$ cat config.mk
export PLATFORM = ihp-sg13g2
export DESIGN_NAME = alarm_multi_compare_flat
export DESIGN_NICKNAME = d
export VERILOG_FILES = /design/src/rtl/alarm_multi_compare_pkg.sv /design/src/rtl/alarm_multi_compare_if.sv /design/src/rtl/alarm_multi_compare_channel.sv /design/src/rtl/alarm_multi_compare.sv /design/src/flat_wrapper.sv
export SDC_FILE = /design/constraint.sdc
export NUM_CORES = 1
export LEC_CHECK = 0
export BUFFER_PORTS_ARGS = -buffer_cell sg13g2_buf_1
export CORE_MARGIN = 24
export CORE_UTILIZATION = 61
export DETAILED_ROUTE_END_ITERATION = 7
export PLACE_DENSITY_LB_ADDON = 0.3
export SYNTH_ARGS = -nofsm -noshare
export SYNTH_HDL_FRONTEND = slang
export SYNTH_SLANG_ARGS = --single-unit
$ cat constraint.sdc
create_clock -name CLK -period 1.29 [get_ports CLK]
set_input_delay 0.1935 -clock CLK [delete_from_list [all_inputs] [get_ports CLK]]
set_output_delay 0.1935 -clock CLK [all_outputs]
set_load 0.02 [all_outputs]
$ cat src/rtl/alarm_multi_compare_pkg.sv
// alarm_pkg: shared types and widths for the multi-channel alarm unit.
//   bcd_t         - one BCD digit
//   hhmm_t        - packed HH:MM alarm/clock time (hourH, hourL, minH, minL)
//   alarm_state_t - per-channel state: OFF, ARMED, RINGING, SNOOZED
//   RING_CNT_W / SNZ_CNT_W - ring and snooze counter widths
package alarm_pkg;

  typedef logic [3:0] bcd_t;

  typedef struct packed {
    bcd_t hourH;
    bcd_t hourL;
    bcd_t minH;
    bcd_t minL;
  } hhmm_t;

  typedef enum logic [1:0] {
    OFF     = 2'd0,
    ARMED   = 2'd1,
    RINGING = 2'd2,
    SNOOZED = 2'd3
  } alarm_state_t;

  localparam int RING_CNT_W = 8;
  localparam int SNZ_CNT_W  = 4;

endpackage

$ cat src/rtl/alarm_multi_compare_if.sv
// alarm_multi_compare_if: control, time and status bundle for alarm_multi_compare.
//   master: drives tick_sec, mode enables, channel write bus, current time,
//           stop/snooze; observes ring, ring_idx, armed.
//   slave : the alarm unit side (directions reversed).
interface alarm_multi_compare_if #(
  parameter int N_ALARM = 4
);
  import alarm_pkg::*;

  localparam int IW = (N_ALARM > 1) ? $clog2(N_ALARM) : 1;

  logic               tick_sec;
  logic               EN_work;
  logic               EN_setalarm;
  logic               set_we;
  logic [IW-1:0]      set_idx;
  logic               set_arm;
  bcd_t               set_minL, set_minH, set_hourL, set_hourH;
  bcd_t               now_minL, now_minH, now_hourL, now_hourH;
  logic               stop;
  logic               snooze;
  logic               ring;
  logic [IW-1:0]      ring_idx;
  logic [N_ALARM-1:0] armed;

  modport master (
    output tick_sec, EN_work, EN_setalarm, set_we, set_idx, set_arm,
           set_minL, set_minH, set_hourL, set_hourH,
           now_minL, now_minH, now_hourL, now_hourH, stop, snooze,
    input  ring, ring_idx, armed
  );

  modport slave (
    input  tick_sec, EN_work, EN_setalarm, set_we, set_idx, set_arm,
           set_minL, set_minH, set_hourL, set_hourH,
           now_minL, now_minH, now_hourL, now_hourH, stop, snooze,
    output ring, ring_idx, armed
  );

endinterface

$ cat src/rtl/alarm_multi_compare_channel.sv
// alarm_channel: one alarm channel - stored HH:MM, arm state, ring/snooze FSM.
// Optional macro ALARM_SNOOZE_EN builds the SNOOZED state and snooze counter.
// Ports:
//   clk, rst_n   - clock, synchronous active-low reset
//   tick_sec     - one-cycle seconds pulse (ring timer)
//   compare_en   - time comparison enabled
//   now          - current time
//   min_roll     - current-minute digit changed this cycle (snooze timer)
//   stop, snooze - dismiss / snooze requests
//   set_we       - write strobe already decoded for this channel
//   set_arm, set_time - written arm bit and alarm time
//   ringing      - channel is in RINGING
//   armed        - channel arm bit (state other than OFF)
module alarm_channel
  import alarm_pkg::*;
#(
  parameter int RING_SECS  = 60,
  parameter int SNOOZE_MIN = 5
) (
  input  logic  clk,
  input  logic  rst_n,
  input  logic  tick_sec,
  input  logic  compare_en,
  input  hhmm_t now,
  input  logic  min_roll,
  input  logic  stop,
  input  logic  snooze,
  input  logic  set_we,
  input  logic  set_arm,
  input  hhmm_t set_time,
  output logic  ringing,
  output logic  armed
);

  localparam logic [RING_CNT_W-1:0] RING_LAST = RING_CNT_W'(RING_SECS - 1);

  alarm_state_t          state;
  hhmm_t                 alarm_time;
  logic                  match_q;
  logic                  match;
  logic [RING_CNT_W-1:0] ring_cnt;

`ifdef ALARM_SNOOZE_EN
  localparam logic [SNZ_CNT_W-1:0] SNZ_LAST = SNZ_CNT_W'(SNOOZE_MIN - 1);
  logic [SNZ_CNT_W-1:0] snz_cnt;
`else
  logic unused_snz;
  assign unused_snz = snooze ^ min_roll;
`endif

  assign armed   = (state != OFF);
  assign ringing = (state == RINGING);
  assign match   = compare_en && armed && (alarm_time == now);

  always_ff @(posedge clk) begin
    if (!rst_n) begin
      state      <= OFF;
      alarm_time <= '0;
      match_q    <= 1'b0;
      ring_cnt   <= '0;
`ifdef ALARM_SNOOZE_EN
      snz_cnt    <= '0;
`endif
    end else if (set_we) begin
      // Seeding match_q with the new compare result keeps a write of the
      // current time from firing within that minute.
      alarm_time <= set_time;
      match_q    <= compare_en && set_arm && (set_time == now);
      state      <= set_arm ? ARMED : OFF;
      ring_cnt   <= '0;
`ifdef ALARM_SNOOZE_EN
      snz_cnt    <= '0;
`endif
    end else begin
      match_q <= match;
      case (state)
        OFF: ;
        ARMED: begin
          if (match && !match_q) begin
            state    <= RINGING;
            ring_cnt <= '0;
          end
        end
        RINGING: begin
          if (stop) begin
            state <= ARMED;
`ifdef ALARM_SNOOZE_EN
          end else if (snooze) begin
            state   <= SNOOZED;
            snz_cnt <= '0;
`endif
          end else if (tick_sec) begin
            if (ring_cnt == RING_LAST) state <= ARMED;
            else                       ring_cnt <= ring_cnt + 1'b1;
          end
        end
`ifdef ALARM_SNOOZE_EN
        SNOOZED: begin
          if (stop) begin
            state <= ARMED;
          end else if (min_roll) begin
            if (snz_cnt == SNZ_LAST) begin
              state    <= RINGING;
              ring_cnt <= '0;
              snz_cnt  <= SNZ_CNT_W'(SNOOZE_MIN);
            end else begin
              snz_cnt <= snz_cnt + 1'b1;
            end
          end
        end
`endif
        default: state <= OFF;
      endcase
    end
  end

endmodule

$ cat src/rtl/alarm_multi_compare.sv
// alarm_multi_compare: N-channel BCD HH:MM alarm unit.
// Optional macro ALARM_SNOOZE_EN enables the per-channel snooze function;
// without it the snooze input is ignored.
// Ports:
//   CLK   - system clock
//   RST_n - synchronous active-low reset
//   bus   - alarm_multi_compare_if.slave: tick_sec, EN_work, EN_setalarm,
//           channel write bus (set_*), current time (now_*), stop, snooze;
//           outputs ring, ring_idx (lowest ringing channel), armed.
module alarm_multi_compare
  import alarm_pkg::*;
#(
  parameter int N_ALARM    = 4,
  parameter int RING_SECS  = 60,
  parameter int SNOOZE_MIN = 5
) (
  input  logic                  CLK,
  input  logic                  RST_n,
  alarm_multi_compare_if.slave  bus
);

  localparam int IW = (N_ALARM > 1) ? $clog2(N_ALARM) : 1;

  logic               compare_en;
  hhmm_t              now_t;
  hhmm_t              set_t;
  bcd_t               minL_q;
  logic               min_roll;
  logic [N_ALARM-1:0] ringing;
  logic [N_ALARM-1:0] armed_v;
  logic [IW-1:0]      ring_idx_c;

  assign compare_en = !bus.EN_work && !bus.EN_setalarm;
  assign now_t = '{hourH: bus.now_hourH, hourL: bus.now_hourL,
                   minH: bus.now_minH, minL: bus.now_minL};
  assign set_t = '{hourH: bus.set_hourH, hourL: bus.set_hourL,
                   minH: bus.set_minH, minL: bus.set_minL};

  always_ff @(posedge CLK) begin
    if (!RST_n) minL_q <= '0;
    else        minL_q <= bus.now_minL;
  end

  assign min_roll = (bus.now_minL != minL_q);

  for (genvar g = 0; g < N_ALARM; g++) begin : g_ch
    alarm_channel #(
      .RING_SECS (RING_SECS),
      .SNOOZE_MIN(SNOOZE_MIN)
    ) u_ch (
      .clk       (CLK),
      .rst_n     (RST_n),
      .tick_sec  (bus.tick_sec),
      .compare_en(compare_en),
      .now       (now_t),
      .min_roll  (min_roll),
      .stop      (bus.stop),
      .snooze    (bus.snooze),
      .set_we    (bus.set_we && (bus.set_idx == IW'(g))),
      .set_arm   (bus.set_arm),
      .set_time  (set_t),
      .ringing   (ringing[g]),
      .armed     (armed_v[g])
    );
  end

  // Scan from the top down so the lowest ringing index wins.
  always_comb begin
    ring_idx_c = '0;
    for (int unsigned i = N_ALARM; i > 0; i--) begin
      if (ringing[i-1]) ring_idx_c = IW'(i - 1);
    end
  end

  assign bus.ring     = |ringing;
  assign bus.ring_idx = ring_idx_c;
  assign bus.armed    = armed_v;

endmodule

$ cat src/flat_wrapper.sv
// flat-port wrapper written by rule: the top's interface ports become plain ports
module alarm_multi_compare_flat import alarm_pkg::*;
#(
  parameter int N_ALARM    = 4,
  parameter int RING_SECS  = 60,
  parameter int SNOOZE_MIN = 5
)
  (CLK, RST_n, bus_tick_sec, bus_EN_work, bus_EN_setalarm, bus_set_we, bus_set_idx, bus_set_arm, bus_set_minL, bus_set_minH, bus_set_hourL, bus_set_hourH, bus_now_minL, bus_now_minH, bus_now_hourL, bus_now_hourH, bus_stop, bus_snooze, bus_ring, bus_ring_idx, bus_armed);
  alarm_multi_compare_if #(.N_ALARM(N_ALARM)) bus_i ();
  input  logic CLK;
  input  logic RST_n;
  input wire logic [$bits(bus_i.tick_sec)-1:0] bus_tick_sec;
  input wire logic [$bits(bus_i.EN_work)-1:0] bus_EN_work;
  input wire logic [$bits(bus_i.EN_setalarm)-1:0] bus_EN_setalarm;
  input wire logic [$bits(bus_i.set_we)-1:0] bus_set_we;
  input wire logic [$bits(bus_i.set_idx)-1:0] bus_set_idx;
  input wire logic [$bits(bus_i.set_arm)-1:0] bus_set_arm;
  input wire logic [$bits(bus_i.set_minL)-1:0] bus_set_minL;
  input wire logic [$bits(bus_i.set_minH)-1:0] bus_set_minH;
  input wire logic [$bits(bus_i.set_hourL)-1:0] bus_set_hourL;
  input wire logic [$bits(bus_i.set_hourH)-1:0] bus_set_hourH;
  input wire logic [$bits(bus_i.now_minL)-1:0] bus_now_minL;
  input wire logic [$bits(bus_i.now_minH)-1:0] bus_now_minH;
  input wire logic [$bits(bus_i.now_hourL)-1:0] bus_now_hourL;
  input wire logic [$bits(bus_i.now_hourH)-1:0] bus_now_hourH;
  input wire logic [$bits(bus_i.stop)-1:0] bus_stop;
  input wire logic [$bits(bus_i.snooze)-1:0] bus_snooze;
  output wire logic [$bits(bus_i.ring)-1:0] bus_ring;
  output wire logic [$bits(bus_i.ring_idx)-1:0] bus_ring_idx;
  output wire logic [$bits(bus_i.armed)-1:0] bus_armed;
  assign bus_i.tick_sec = bus_tick_sec;
  assign bus_i.EN_work = bus_EN_work;
  assign bus_i.EN_setalarm = bus_EN_setalarm;
  assign bus_i.set_we = bus_set_we;
  assign bus_i.set_idx = bus_set_idx;
  assign bus_i.set_arm = bus_set_arm;
  assign bus_i.set_minL = bus_set_minL;
  assign bus_i.set_minH = bus_set_minH;
  assign bus_i.set_hourL = bus_set_hourL;
  assign bus_i.set_hourH = bus_set_hourH;
  assign bus_i.now_minL = bus_now_minL;
  assign bus_i.now_minH = bus_now_minH;
  assign bus_i.now_hourL = bus_now_hourL;
  assign bus_i.now_hourH = bus_now_hourH;
  assign bus_i.stop = bus_stop;
  assign bus_i.snooze = bus_snooze;
  assign bus_ring = bus_i.ring;
  assign bus_ring_idx = bus_i.ring_idx;
  assign bus_armed = bus_i.armed;
  alarm_multi_compare #(.N_ALARM(N_ALARM), .RING_SECS(RING_SECS), .SNOOZE_MIN(SNOOZE_MIN)) u_core (.CLK(CLK), .RST_n(RST_n), .bus(bus_i));
endmodule
# --- After elaboration in Yosys (flattened, before gate mapping) ---
# Cells that the tools add are included.
word_totals:
  word_cells: 189
  ff_bits: 108
  inputBits: 43
  output_inout_bits: 7
op_classes:
  n_reduce_logical: 51
  n_mux: 53
  n_eq_ne: 52
  n_bitwise: 1
  addsub: 4
op_table:
  columns: ["cell", "count"]
  rows:
  - ["$mux 8", 16]
  - ["$eq 16x16->1", 5]
  - ["$pmux 8 s2", 4]
  - ["$mux 2", 24]
  - ["$ne 2x2->1 const B", 20]
  - ["$add 8x1->8 const B", 4]
  - ["$eq 8x6->1 const B", 4]
  - ["$pmux 2 s3", 4]
  - ["$reduce_and 5->1", 4]
  - ["$logic_and 1x1->1", 19]
  - ["$ne 4x3->1 const B", 4]
  - ["$ne 4x4->1 const B", 4]
  - ["$reduce_and 4->1", 4]
  - ["$reduce_bool 2->1", 8]
  - ["$eq 2x2->1 const B", 6]
  - ["$ne 3x3->1 const B", 4]
  - ["$eq 2x1->1 const B", 5]
  - ["$logic_not 2->1", 5]
  - ["$reduce_or 2->1", 4]
  - ["$logic_not 1->1", 6]
  - ["$mux 1", 5]
  - ["$reduce_or 4->1", 1]
  - ["$not 1->1", 1]

# --- Logic depth before layout (Yosys ltp) ---
# Gate-level depths: netlist of the first run.
logic_depth:
  depth_word: 8
  ltp_mapped: 7
  mapped_depth_nobuf: 5

# --- Hierarchy ---
# Synthesis of the first run repeated with hierarchy kept, for this count alone.
hier_totals:
  cells_unflattened: 783
  area_unflattened_um2: 13225.0
by_module_without_submodules:
  columns: ["module", "seq_area_each_um2", "instances", "area_each_um2", "cells_each"]
  rows:
  - ["alarm_channel", 1322.7, 4, 3200.6, 189]
  - ["alarm_multi_compare", 196.0, 1, 422.8, 27]

# --- Worst setup path after synthesis of the first run ---
# Ideal clock, no wire load.
synth_timing:
  path_type: "in2reg"
  from: "input bus_now_hourL[2]"
  to: "register u_core.g_ch[3].u_ch.ring_cnt[0]"
  arrival_time_ns: 1.028
  setup_time_ns: 0.133
  path_slack_ns: 0.129
  t_required_ns: 1.157
  cell_stages: 6
  n_path_buf: 1
  path_cell_list: "buf_4 -> xor2_1 -> nor4_2 -> nand2_1 -> nor4_2 -> o21ai_1"
synth_via:
  elab_chain_len: 5
synth_lines:
  columns: ["element", "line", "rtl"]
  rows:
  - ["start, declared", "flat_wrapper.sv:24", "input wire logic [$bits(bus_i.now_hourL)-1:0] bus_now_hourL;"]
  - ["$eq 16x16->1", "alarm_multi_compare_channel.sv:53", "assign match = compare_en && armed && (alarm_time == now);"]
  - ["$logic_and 1x1->1", "alarm_multi_compare_channel.sv:53", null]
  - ["$logic_and 1x1->1", "alarm_multi_compare_channel.sv:79", "if (match && !match_q) begin"]
  - ["$ne 2x2->1 (no source line)", null, null]
  - ["$reduce_and 5->1 (no source line)", null, null]
  - ["end signal, assigned", "alarm_multi_compare_channel.sv:94", "else ring_cnt <= ring_cnt + 1'b1;"]
  - ["end, declared", "alarm_multi_compare_channel.sv:41", "logic [RING_CNT_W-1:0] ring_cnt;"]
# No other way between the ends.
# A chain may end at the register's enable or synchronous reset.

# --- Worst setup path after layout of the first run ---
layout_timing:
  from: "register u_core.g_ch[3].u_ch.alarm_time[0] in the netlist's numbering"
  to: "register u_core.g_ch[3].u_ch.state[1]"
layout_via:
  elab_chain_len: 5
layout_lines:
  columns: ["element", "line", "rtl"]
  rows:
  - ["start, declared", "alarm_multi_compare_channel.sv:38", "hhmm_t alarm_time;"]
  - ["start signal, assigned", "alarm_multi_compare_channel.sv:67", "alarm_time <= set_time;"]
  - ["$eq 16x16->1", "alarm_multi_compare_channel.sv:53", null]
  - ["$logic_and 1x1->1", "alarm_multi_compare_channel.sv:53", null]
  - ["$logic_and 1x1->1", "alarm_multi_compare_channel.sv:79", null]
  - ["$ne 3x3->1 (no source line)", null, null]
  - ["$reduce_and 4->1 (no source line)", null, null]
  - ["end signal, assigned", "alarm_multi_compare_channel.sv:69", "state <= set_arm ? ARMED : OFF;"]
  - ["end, declared", "alarm_multi_compare_channel.sv:37", "alarm_state_t state;"]
# No other way between the ends.

==> results of run 1 <==
## path summary, 6_finish.rpt
check | cells after the start | from | to
worst max-delay path | 6 | u_core.g_ch[3].u_ch.alarm_time[0] | u_core.g_ch[3].u_ch.state[1]
worst min-delay path | 3 | bus_set_minL[1] | u_core.g_ch[1].u_ch.alarm_time[1]
worst max register to register | 6 | u_core.g_ch[3].u_ch.alarm_time[0] | u_core.g_ch[3].u_ch.state[1]
worst min register to register | 2 | u_core.g_ch[1].u_ch.alarm_time[10] | u_core.g_ch[1].u_ch.alarm_time[10]
## layer usage
metal	GRT usage	up-vias
Metal5	0	-
Metal4	0.00472	0
Metal3	0.127	228
Metal2	0.260	2725
Metal1	-	2937
## cells in the mapped netlist (16+ instances only)
| master | count | share of area |
|---|---|---|
| nor2_1 | 28 | 0.017 |
| nor3_1 | 23 | 0.017 |
| nand2_1 | 62 | 0.037 |
| dfrbpq_1 | 108 | 0.44 |
| and2_1 | 63 | 0.047 |
| mux2_1 | 45 | 0.068 |
| inv_1 | 16 | 0.0072 |
| nor4_1 | 21 | 0.019 |
| nand4_1 | 20 | 0.018 |
| xnor2_1 | 35 | 0.042 |
| nor2b_1 | 16 | 0.012 |
| buf_1 | 30 | 0.018 |
| a21oi_1 | 35 | 0.026 |
| nand3_1 | 44 | 0.033 |
| xor2_1 | 52 | 0.063 |
| o21ai_1 | 32 | 0.024 |
## registers in the layout (all words and copies together), names as in the netlist
| register | count |
|---|---|
| u_core.g_ch.u_ch.state | 8 |
| u_core.g_ch.u_ch.ring_cnt | 32 |
| u_core.g_ch.u_ch.match_q | 4 |
| u_core.g_ch.u_ch.alarm_time | 64 |
## through the flow
stage / hold slack (ns) / utilization / TNS (ns) / std cells
2_1_floorplan: 0.285 / - / 0 / 839
3_3_place_gp: 0.296 / 0.704 / -2.06 / 936
3_5_place_dp: 0.302 / 0.704 / -2.75 / 936
4_1_cts: 0.134 / 0.745 / 0 / 957
5_1_grt: 0.139 / 0.751 / 0 / 960
6_report: 0.150 / 0.751 / 0 / 960
## area by class of cell
class	instances	area, um2	area share
clock buffer	17	749	0.0523
clock inverter	4	21.8	0.00152
inverter	16	87.1	0.00608
multi-input combinational	552	6090	0.425
sequential	108	5290	0.369
tie	108	784	0.0547
timing repair buffer	155	1300	0.0904
## repair_timing
item	4_1_cts	5_1_grt
endpoints found under the setup margin	5	21
setup buffers	0	4
gates resized for setup	4	11
pin swaps	0	8
## power by group
part | total, uW | switching (uW) | internal (uW)
combinational | 578 | 341 | 236
sequential | 4650 | 32.4 | 4620
clock | 2800 | 938 | 1860
## worst min-delay path, cell delays in order
cell	delay, ns
buf_1	0.10
nand2_1	0.05
a21oi_1	0.06
## kinds of logic after synthesis
family / after synthesis / synth area share
and+or+nand+nor: 335 / 0.259
other: 1 / 0.000602
xor gates and xnor gates: 87 / 0.105
buffers and inverters: 71 / 0.0611
AOI/OAI and AO/OA: 85 / 0.0678
muxes: 45 / 0.0677
DFF: 108 / 0.439
## layout by cell type (no fill, tap or decap), types with 7 or more instances in the layout
cell type  Yosys  layout
a21oi_1       35      34
inv_1         16      20
nor2_1        28      27
or2_1         13      12
and2_1        63      63
nand3b_1       8       8
nand2_1       62      62
buf_1         30     122
buf_2          4      21
xor2_1        52      52
a22oi_1       13      13
nand4_1       20      20
nor3_1        23      22
buf_4         11       7
nor4_2         4       8
o21ai_1       32      32
buf_16         0      16
tiehi          1     108
mux2_1        45      45
xnor2_1       35      35
nor2b_1       16      14
nor4_1        21      17
dfrbpq_1     108     107
nand2b_1      12      11
nand3_1       44      44
==> metrics.yaml, run 1 <==
grt:
  antenna_found_initial: 0
  grt_overflow_total: 0
  grt_usage: 0.0939
  grt_pass1_wl_um: 38800
  grt_max_degree: 17
  grt_pass1_vias: 5736
drt:
  drc: 0
  initialDrtViolationCount: 529
  metal2_length_um: 13900
  vias: 5890
  highest_layer: "Metal4"
  firstDrtPassIters: 5
  wl_metal3_um: 9720
  routedWlPerCell_um: 25.9
  ant_nets: 0
  wl_metal4_um: 1310
  viasPerCell: 6.14
  totalWireLength_um: 24900
final_layout:
  drive_gt1_frac: 0.0771
  n_antenna_cell: 0
  syn2layout_area_growth_pct: 18.8
  fin_area_um2: 14300
  fillCellCount: 811
  nets: 1001
sta:
  fin_crit_ns: 1.26
  hold_violations: 0
  rsz0062_at_grt: "no"
  fin_crit_sh: 0.973
  finalWorstSetupSlack_ns: 0.0344
  skew_ns: 0.00243
  slew_headroom: 0.872
  tightest_slew_ns: 0.321
  setup_viol: 0
  drv_fanout: 1
  slew_viol_final: 0
  max_freq_ghz: 0.796
yosys:
  ys_seq_area_frac: 0.439
  ys_warn_count: 1
  synth_ff_type: "dfrbpq_1"
  ys_ff_latch: 108
  syn_avg_cell_area_um2: 16.5
  synth_cell_types: 37
  synth.cell_area_um2: 12100
  syn_inst: 732
run_status:
  status: "finished, violations left"
  violations: "max-fanout violations"
floorplanning:
  taps: 0
  die_h_um: 189
  rows: 36
  core_area_um2: 19100
  ios: 50
  die_w_um: 189
  initial_core_util: 0.632
  die_area_um2: 35600
power_and_ir_drop:
  p_per_area_nw_per_um2: 561
  finalPower_uw: 8030
  ir_worst_vdd_mv: 12.5
  leakage_uw: 0.382
place:
  gp_congestion: 0.502
  place_ws_ns: -0.142
  placed_area_um2: 13400
  dp_hpwl_um: 19400
  portBuffers: 48
cts:
  cts.clk_slew.worst_paths_ns: 0.03
  clockRootBuffer: "buf_8"
  cts_inserted_buffers: 17
  clock_path_buffers: 2
  clock_sinks: 108
  clk_latency_ns: 0.29
  cts_tree: "done"
  cts_max_level: 4
  hold_buffers: 0
setup_path:
  crit_buf_inv: 1
  arrival_ns: 1.42
  crit_fanout: 2
  endpoint_kind: "register"
  crit_slowest_cell: "nor4_2"
  crit_type: "register to register"
  slowest_delay_ns: 0.24
  cp_cell_sequence: "xor2_1 -> nor4_2 -> nand3_1 -> buf_1 -> or4_2 -> a21oi_2"
  crit_required_ns: 1.45
  crit_path_start_kind: "register"
  r2r_setup_slack_ns: 0.03
  path_delay_family: "simple AND/OR/NAND/NOR gates"
min_path:
  hp-class: "primary input to register"
run:
  timing.max_cap.violations: 0
No activity file was read; power rests on OpenSTA's default activity.
==> run 2, diff against run 1 <==
==> constraint.sdc (replaced) <==
create_clock -name CLK -period 1.29 [get_ports CLK]
set_input_delay 0.1935 -clock CLK [delete_from_list [all_inputs] [get_ports CLK]]
set_output_delay 0.1935 -clock CLK [all_outputs]
set_load 0.005 [all_outputs]
==> metrics.yaml, run 2 (synthesized netlist as in run 1, its figures left out) <==
sta:
  slew_headroom: 0.875  # was 0.872
  fin_crit_ns: 1.24  # was 1.26 ns
  slew_viol_final: 0  # unchanged
  setup_viol: 0  # unchanged
  fin_crit_sh: 0.958  # was 0.973
  drv_fanout: 1  # unchanged
  max_freq_ghz: 0.809  # was 0.796 GHz
  tightest_slew_ns: 0.314  # was 0.321 ns
  rsz0062_at_grt: "no"  # unchanged
  hold_violations: 0  # unchanged
  skew_ns: 0.00321  # was 0.00243 ns
  finalWorstSetupSlack_ns: 0.0541  # was 0.0344 ns
setup_path:
  critPathLaunch: "u_core.g_ch[3].u_ch.alarm_time[8]"  # was u_core.g_ch[3].u_ch.alarm_time[0]
  crit_required_ns: 1.46  # was 1.45 ns
  reg2reg_to: "u_core.g_ch[3].u_ch.state[1]"  # unchanged
  endpoint_kind: "register"  # unchanged
  arrival_ns: 1.41  # was 1.42 ns
  crit_path_end: "u_core.g_ch[3].u_ch.state[1]"  # unchanged
  crit_path_start_kind: "register"  # unchanged
  r2r_setup_slack_ns: 0.05  # was 0.03 ns
  crit_fanout: 2  # unchanged
  r2r-start: "u_core.g_ch[3].u_ch.alarm_time[8]"  # was u_core.g_ch[3].u_ch.alarm_time[0]
  worst_r2r_path_depth: 6  # unchanged
  crit_type: "register to register"  # unchanged
drt:
  viasPerCell: 6.15  # was 6.14
  vias: 5898  # was 5890
  firstDrtPassIters: 4  # was 5
  totalWireLength_um: 24900  # about the same
  ant_nets: 0  # unchanged
  initialDrtViolationCount: 486  # was 529
  drc: 0  # unchanged
  routedWlPerCell_um: 25.9  # about the same
final_layout:
  nets: 1000  # was 1001
  syn2layout_area_growth_pct: 18.6  # was 18.8%
  final_cell_mix: "buf_1 (125), tiehi (108), dfrbpq_1 (106)"  # was buf_1 (122), tiehi (108), dfrbpq_1 (107)
  top_register: "u_core.g_ch.u_ch.alarm_time"  # unchanged
  reg_top3: "u_core.g_ch.u_ch.alarm_time (64), u_core.g_ch.u_ch.ring_cnt (32), u_core.g_ch.u_ch.state (8)"  # unchanged
  final_util: 0.750  # was 0.751
  final_common_cell: "buf_1"  # unchanged
  post_layout_nonfiller_instances: 959  # was 960
  drive_gt1_frac: 0.0699  # was 0.0771
  n_antenna_cell: 0  # unchanged
  largest_reg_flops: 64  # unchanged
grt:
  grt_overflow_total: 0  # unchanged
  grt_usage: 0.0939  # about the same
  antenna_found_initial: 0  # unchanged
  grt_pass1_wl_um: 38700  # was 38800 um
  grt_max_degree: 17  # unchanged
  grt_pass1_vias: 5715  # was 5736
cts:
  cts_inserted_buffers: 17  # unchanged
  clock_sinks: 108  # unchanged
  hold_buffers: 0  # unchanged
  clock_path_buffers: 2  # unchanged
  cts.clk_slew.worst_paths_ns: 0.03  # about the same
  clk_latency_ns: 0.30  # was 0.29 ns
  clockRootBuffer: "buf_8"  # unchanged
  cts_max_level: 4  # unchanged
  cts_tree: "done"  # unchanged
floorplanning:
  core_area_um2: 19100  # unchanged
  die_h_um: 189  # unchanged
  rows: 36  # unchanged
  die_w_um: 189  # unchanged
  initial_core_util: 0.632  # unchanged
  die_area_um2: 35600  # unchanged
  ios: 50  # unchanged
  taps: 0  # unchanged
place:
  place_ws_ns: -0.171  # was -0.142 ns
  gp_congestion: 0.501  # was 0.502
  dp_hpwl_um: 19500  # was 19400 um
  portBuffers: 48  # unchanged
  dp_cells: 936  # unchanged
run:
  timing.max_cap.violations: 0  # unchanged
power_and_ir_drop:
  leakage_uw: 0.389  # was 0.382 uW
  finalPower_uw: 8050  # was 8030 uW
  p_per_area_nw_per_um2: 563  # was 561 nW/um2
  ir_worst_vdd_mv: 20.9  # was 12.5 mV
run_status:
  violations: "max-fanout violations"  # unchanged
  status: "finished, violations left"  # unchanged
min_path:
  hp-class: "primary input to register"  # unchanged
-- run 2: changes by cell type in the layout (fill, tap and decap cells not counted), sizes merged --
cell,before,now
buf,172,171
-- run 2: stage by stage --
stage	hold WS, ns	instance area [um2]	setup TNS, ns
2_1_floorplan	0.285	12800	0
3_3_place_gp	0.295	13400	-2.13
3_5_place_dp	0.302	13400	-3.01
4_1_cts	0.128	14200	0
5_1_grt	0.148	14300	0
6_report	0.145	14300	0
-- run 2: what timing repair did --
item | in CTS | in global routing
hold endpoints to repair | 0 | 0
setup buffers | 0 | 2
setup endpoints to repair | 9 | 21
resized for setup | 2 | 8
pin swaps | 0 | 4
cloned | 0 | 0
-- run 2: power breakdown --
group / internal (uW) / switching [uW] / total [uW]
clock: 1870 / 963 / 2830
combinational: 236 / 336 / 572
sequential: 4620 / 31.9 / 4650
-- run 2: area by class of cell --
cell class                      count  area, um2
Multi-Input combinational cell    552       6090
Sequential cell                   108       5290
Tie cell                          108        784
Inverter                           16       87.1
Fill cell                         804       4770
Timing Repair Buffer              154       1280
Clock buffer                       17        749
Clock inverter                      4       21.8
-- run 2: worst min-delay path by stage --
stage | from | end | slack (ns) | depth (start not counted)
4_1_cts | bus_set_minL[3] | u_core.g_ch[1].u_ch.alarm_time[3] | 0.13 | 3
5_1_grt | bus_set_minH[2] | u_core.g_ch[1].u_ch.alarm_time[6] | 0.15 | 3
6_report | bus_set_minL[3] | u_core.g_ch[1].u_ch.alarm_time[3] | 0.15 | 3
3_3_place_gp | u_core.g_ch[1].u_ch.alarm_time[13] | u_core.g_ch[1].u_ch.alarm_time[13] | 0.30 | 2
2_1_floorplan | u_core.g_ch[1].u_ch.alarm_time[13] | u_core.g_ch[1].u_ch.alarm_time[13] | 0.29 | 2
3_5_place_dp | u_core.g_ch[1].u_ch.alarm_time[7] | u_core.g_ch[1].u_ch.alarm_time[7] | 0.30 | 2
-- run 2: per-layer routing --
metal | up-vias | wire length, um | GRT usage
Metal1 | 2927 | - | -
Metal2 | 2710 | 13200 | 0.258
Metal3 | 261 | 9840 | 0.127
Metal4 | 0 | 1810 | 0.00608
Metal5 | - | 0 | 0
-- run 2: critical path, stage by stage (launching register included) --
cell	delay (ns)
dfrbpq_1	0.20
xor2_1	0.12
nor4_2	0.23
nand3_1	0.18
buf_1	0.11
or4_2	0.20
a21oi_1	0.07
==> run 3, diff against run 2 <==
--- a/config.mk
+++ b/config.mk
@@ -5,9 +5,10 @@
 export SDC_FILE = /design/constraint.sdc
 export NUM_CORES = 1
 export LEC_CHECK = 0
+export ABC_AREA = 1
 export BUFFER_PORTS_ARGS = -buffer_cell sg13g2_buf_1
 export CORE_MARGIN = 24
-export CORE_UTILIZATION = 61
+export CORE_UTILIZATION = 62
 export DETAILED_ROUTE_END_ITERATION = 7
 export PLACE_DENSITY_LB_ADDON = 0.3
 export SYNTH_ARGS = -nofsm -noshare
==> metrics.yaml, run 3 <==
floorplanning:
  die_h_um: 194  # was 189 um
  initial_core_util: 0.648  # was 0.632
  die_w_um: 194  # was 189 um
  ios: 50  # unchanged
  die_area_um2: 37600  # was 35600 um2
  rows: 37  # was 36
  core_area_um2: 20300  # was 19100 um2
  taps: 0  # unchanged
setup_path:
  cp_cell_sequence: "xnor2_1 -> nand3_1 -> nor3_2 -> nand4_1 -> buf_2 -> nand3_1 -> nand2_1 -> nor2b_1"  # was xor2_1 -> nor4_2 -> nand3_1 -> buf_1 -> or4_2 -> a21oi_1
  crit_buf_inv: 1  # unchanged
  crit_type: "register to register"  # unchanged
  cpMostUsedCell: "nand3_1"
  crit_fanout: 7  # was 2
  crit_required_ns: 1.47  # was 1.46 ns
  endpoint_kind: "register"  # unchanged
  arrival_ns: 1.50  # was 1.41 ns
  crit_slowest_cell: "dfrbpq_2"  # was nor4_2
  slowest_delay_ns: 0.20  # was 0.23 ns
  crit_path_start_kind: "register"  # unchanged
  path_delay_family: "simple AND/OR/NAND/NOR gates"  # unchanged
grt:
  grt_pass1_vias: 6622  # was 5715
  grt_max_degree: 17  # unchanged
  grt_usage: 0.0980  # was 0.0939
  grt_pass1_wl_um: 42000  # was 38700 um
  antenna_found_initial: 0  # unchanged
  grt_overflow_total: 0  # unchanged
yosys:
  ys_seq_area_frac: 0.401  # was 0.439
  synth.cell_area_um2: 13200  # was 12100 um2
  synth_ff_type: "dfrbpq_1"  # unchanged
  yosys.area.top_type: "dfrbpq_1"  # unchanged
  ys_ff_latch: 108  # unchanged
  synth_cell_types: 32  # was 37
  synth_most_common_cell: "nand2_1"  # was dfrbpq_1
  synth_area_leaders: "dfrbpq_1 (40%), nand2_1 (9.8%), o21ai_1 (6.3%)"  # was dfrbpq_1 (44%), mux2_1 (6.8%), xor2_1 (6.3%)
  synth_top_area_share: 0.401  # was 0.439
  syn_avg_cell_area_um2: 13.6  # was 16.5 um2
  syn_inst: 972  # was 732
  ys_top_cells_by_count: "nand2_1 (178), nor2_1 (109), dfrbpq_1 (108)"  # was dfrbpq_1 (108), and2_1 (63), nand2_1 (62)
  ys_warn_count: 1  # unchanged
cts:
  cts.clk_slew.worst_paths_ns: 0.03  # about the same
  clk_latency_ns: 0.30  # about the same
  cts_tree: "done"  # unchanged
  clock_sinks: 108  # unchanged
  clock_path_buffers: 2  # unchanged
  hold_buffers: 0  # unchanged
  cts_max_level: 4  # unchanged
  clockRootBuffer: "buf_8"  # unchanged
  cts_inserted_buffers: 17  # unchanged
sta:
  hold_violations: 0  # unchanged
  drv_fanout: 1  # unchanged
  fin_crit_sh: 1.03  # was 0.958
  slew_viol_final: 0  # unchanged
  skew_ns: 0.00530  # was 0.00321 ns
  fin_crit_ns: 1.32  # was 1.24 ns
  slew_headroom: 0.876  # was 0.875
  max_freq_ghz: 0.756  # was 0.809 GHz
  rsz0062_at_grt: "yes"  # was no
  finalWorstSetupSlack_ns: -0.0330  # was 0.0541 ns
  setup_viol: 3  # was 0
  tightest_slew_ns: 0.311  # was 0.314 ns
final_layout:
  final_cell_mix: "buf_1 (175), nand2_1 (171), tiehi (108)"  # was buf_1 (125), tiehi (108), dfrbpq_1 (106)
  top_register: "u_core.g_ch.u_ch.alarm_time"  # unchanged
  reg_top3: "u_core.g_ch.u_ch.alarm_time (64), u_core.g_ch.u_ch.ring_cnt (32), u_core.g_ch.u_ch.state (8)"  # unchanged
  syn2layout_area_growth_pct: 20.7  # was 18.6%
  nets: 1302  # was 1000
  fin_area_um2: 15900  # was 14300 um2
  largest_reg_flops: 64  # unchanged
  drive_gt1_frac: 0.187  # was 0.0699
  n_antenna_cell: 0  # unchanged
  final_common_cell: "buf_1"  # unchanged
place:
  gp_congestion: 0.500  # was 0.501
  dp_hpwl_um: 21500  # was 19500 um
  placed_area_um2: 14800  # was 13400 um2
  portBuffers: 48  # unchanged
run_status:
  status: "finished, violations left"  # unchanged
  violations: "max-fanout violations, negative setup slack"  # was max-fanout violations
drt:
  routedWlPerCell_um: 22.0  # was 25.9 um
  metal2_length_um: 14200  # was 13200 um
  vias: 7048  # was 5898
  initialDrtViolationCount: 402  # was 486
  viasPerCell: 5.59  # was 6.15
  drc: 0  # unchanged
  firstDrtPassIters: 4  # unchanged
  wl_metal4_um: 1720  # was 1810 um
  wl_metal3_um: 11600  # was 9840 um
  totalWireLength_um: 27800  # was 24900 um
  ant_nets: 0  # unchanged
power_and_ir_drop:
  ir_worst_vdd_mv: 14.2  # was 20.9 mV
  switching_share: 0.176  # was 0.165
  combPwrFrac: 0.082  # was 0.071
  leakage_uw: 0.376  # was 0.389 uW
  p_int_uw: 6750  # was 6720 uW
  clkPwrFrac: 0.347  # was 0.351
  finalPower_uw: 8190  # was 8050 uW
  pwr-share-seq: 0.570  # was 0.578
  p_per_area_nw_per_um2: 515  # was 563 nW/um2
  p_sw_uw: 1440  # was 1330 uW
run:
  timing.max_cap.violations: 0  # unchanged
min_path:
  hp-class: "primary input to register"  # unchanged
==> run 3: repair_timing <==
action / in CTS / in global routing
hold endpoints to repair: 0 / 0
endpoints found under the setup margin: 6 / 39
setup buffers: 1 / 24
gates resized for setup: 1 / 48
pin swaps: 0 / 22
==> run 3: layout make-up <==
type / count / area (um2)
Multi-Input combinational cell: 696 / 6480
Sequential cell: 108 / 5320
Fill cell: 868 / 4440
Timing Repair Buffer: 202 / 1710
Inverter: 126 / 836
Tie cell: 108 / 784
Clock buffer: 17 / 749
Clock inverter: 4 / 21.8
==> run 3: logic make-up after synthesis <==
kind of cell | Yosys count | share of synthesized area
flops | 108 | 0.401
other cells | 1 | 0.000551
xor+xnor | 36 | 0.0396
compound gates | 153 | 0.117
simple gates | 507 | 0.329
buf+inv | 167 | 0.113
==> run 3: through the flow <==
step	util	instances	hold slack (ns)	setup TNS, ns	setup slack (ns)
floorplan	-	1079	0.267	0	0.174
global placement	0.727	1215	0.277	-3.22	-0.113
detailed placement	0.727	1215	0.286	-4.67	-0.177
CTS	0.766	1237	0.0692	0	0.0272
global route	0.782	1261	0.0824	-1.34	-0.159
finish	0.782	1261	0.0866	-0.0543	-0.0330
==> run 3: final timing paths <==
kind	start	end	slack [ns]	cells after the start
setup / recovery	u_core.g_ch[2].u_ch.alarm_time[5]	u_core.g_ch[2].u_ch.ring_cnt[2]	-0.03	8
hold / removal	bus_set_hourH[0]	u_core.g_ch[3].u_ch.alarm_time[12]	0.09	3
setup reg to reg	u_core.g_ch[2].u_ch.alarm_time[5]	u_core.g_ch[2].u_ch.ring_cnt[2]	-0.03	8
hold reg to reg	u_core.g_ch[1].u_ch.ring_cnt[0]	u_core.g_ch[1].u_ch.ring_cnt[0]	0.30	1
==> run 3: metal layers <==
metal,part of all wire,GRT usage,vias up
Metal5,0.0070,0.00236,-
Metal4,0.062,0.000120,11
Metal3,0.42,0.151,291
Metal2,0.51,0.250,3122
Metal1,-,-,3624
==> run 3: power groups by stage <==
stage | registers [uW] | logic [uW] | clock network [uW]
after detailed placement | 4700 | 634 | 0
after global placement | 4700 | 622 | 0
after floorplan | 4690 | 433 | 0
after global routing | 4670 | 743 | 3000
final | 4670 | 675 | 2850
after CTS | 4660 | 639 | 2870
==> run 3: worst min-delay path, cell delays in order <==
cell and delay (ns):
buf_1 0.06, nand2_1 0.04, o21ai_1 0.05
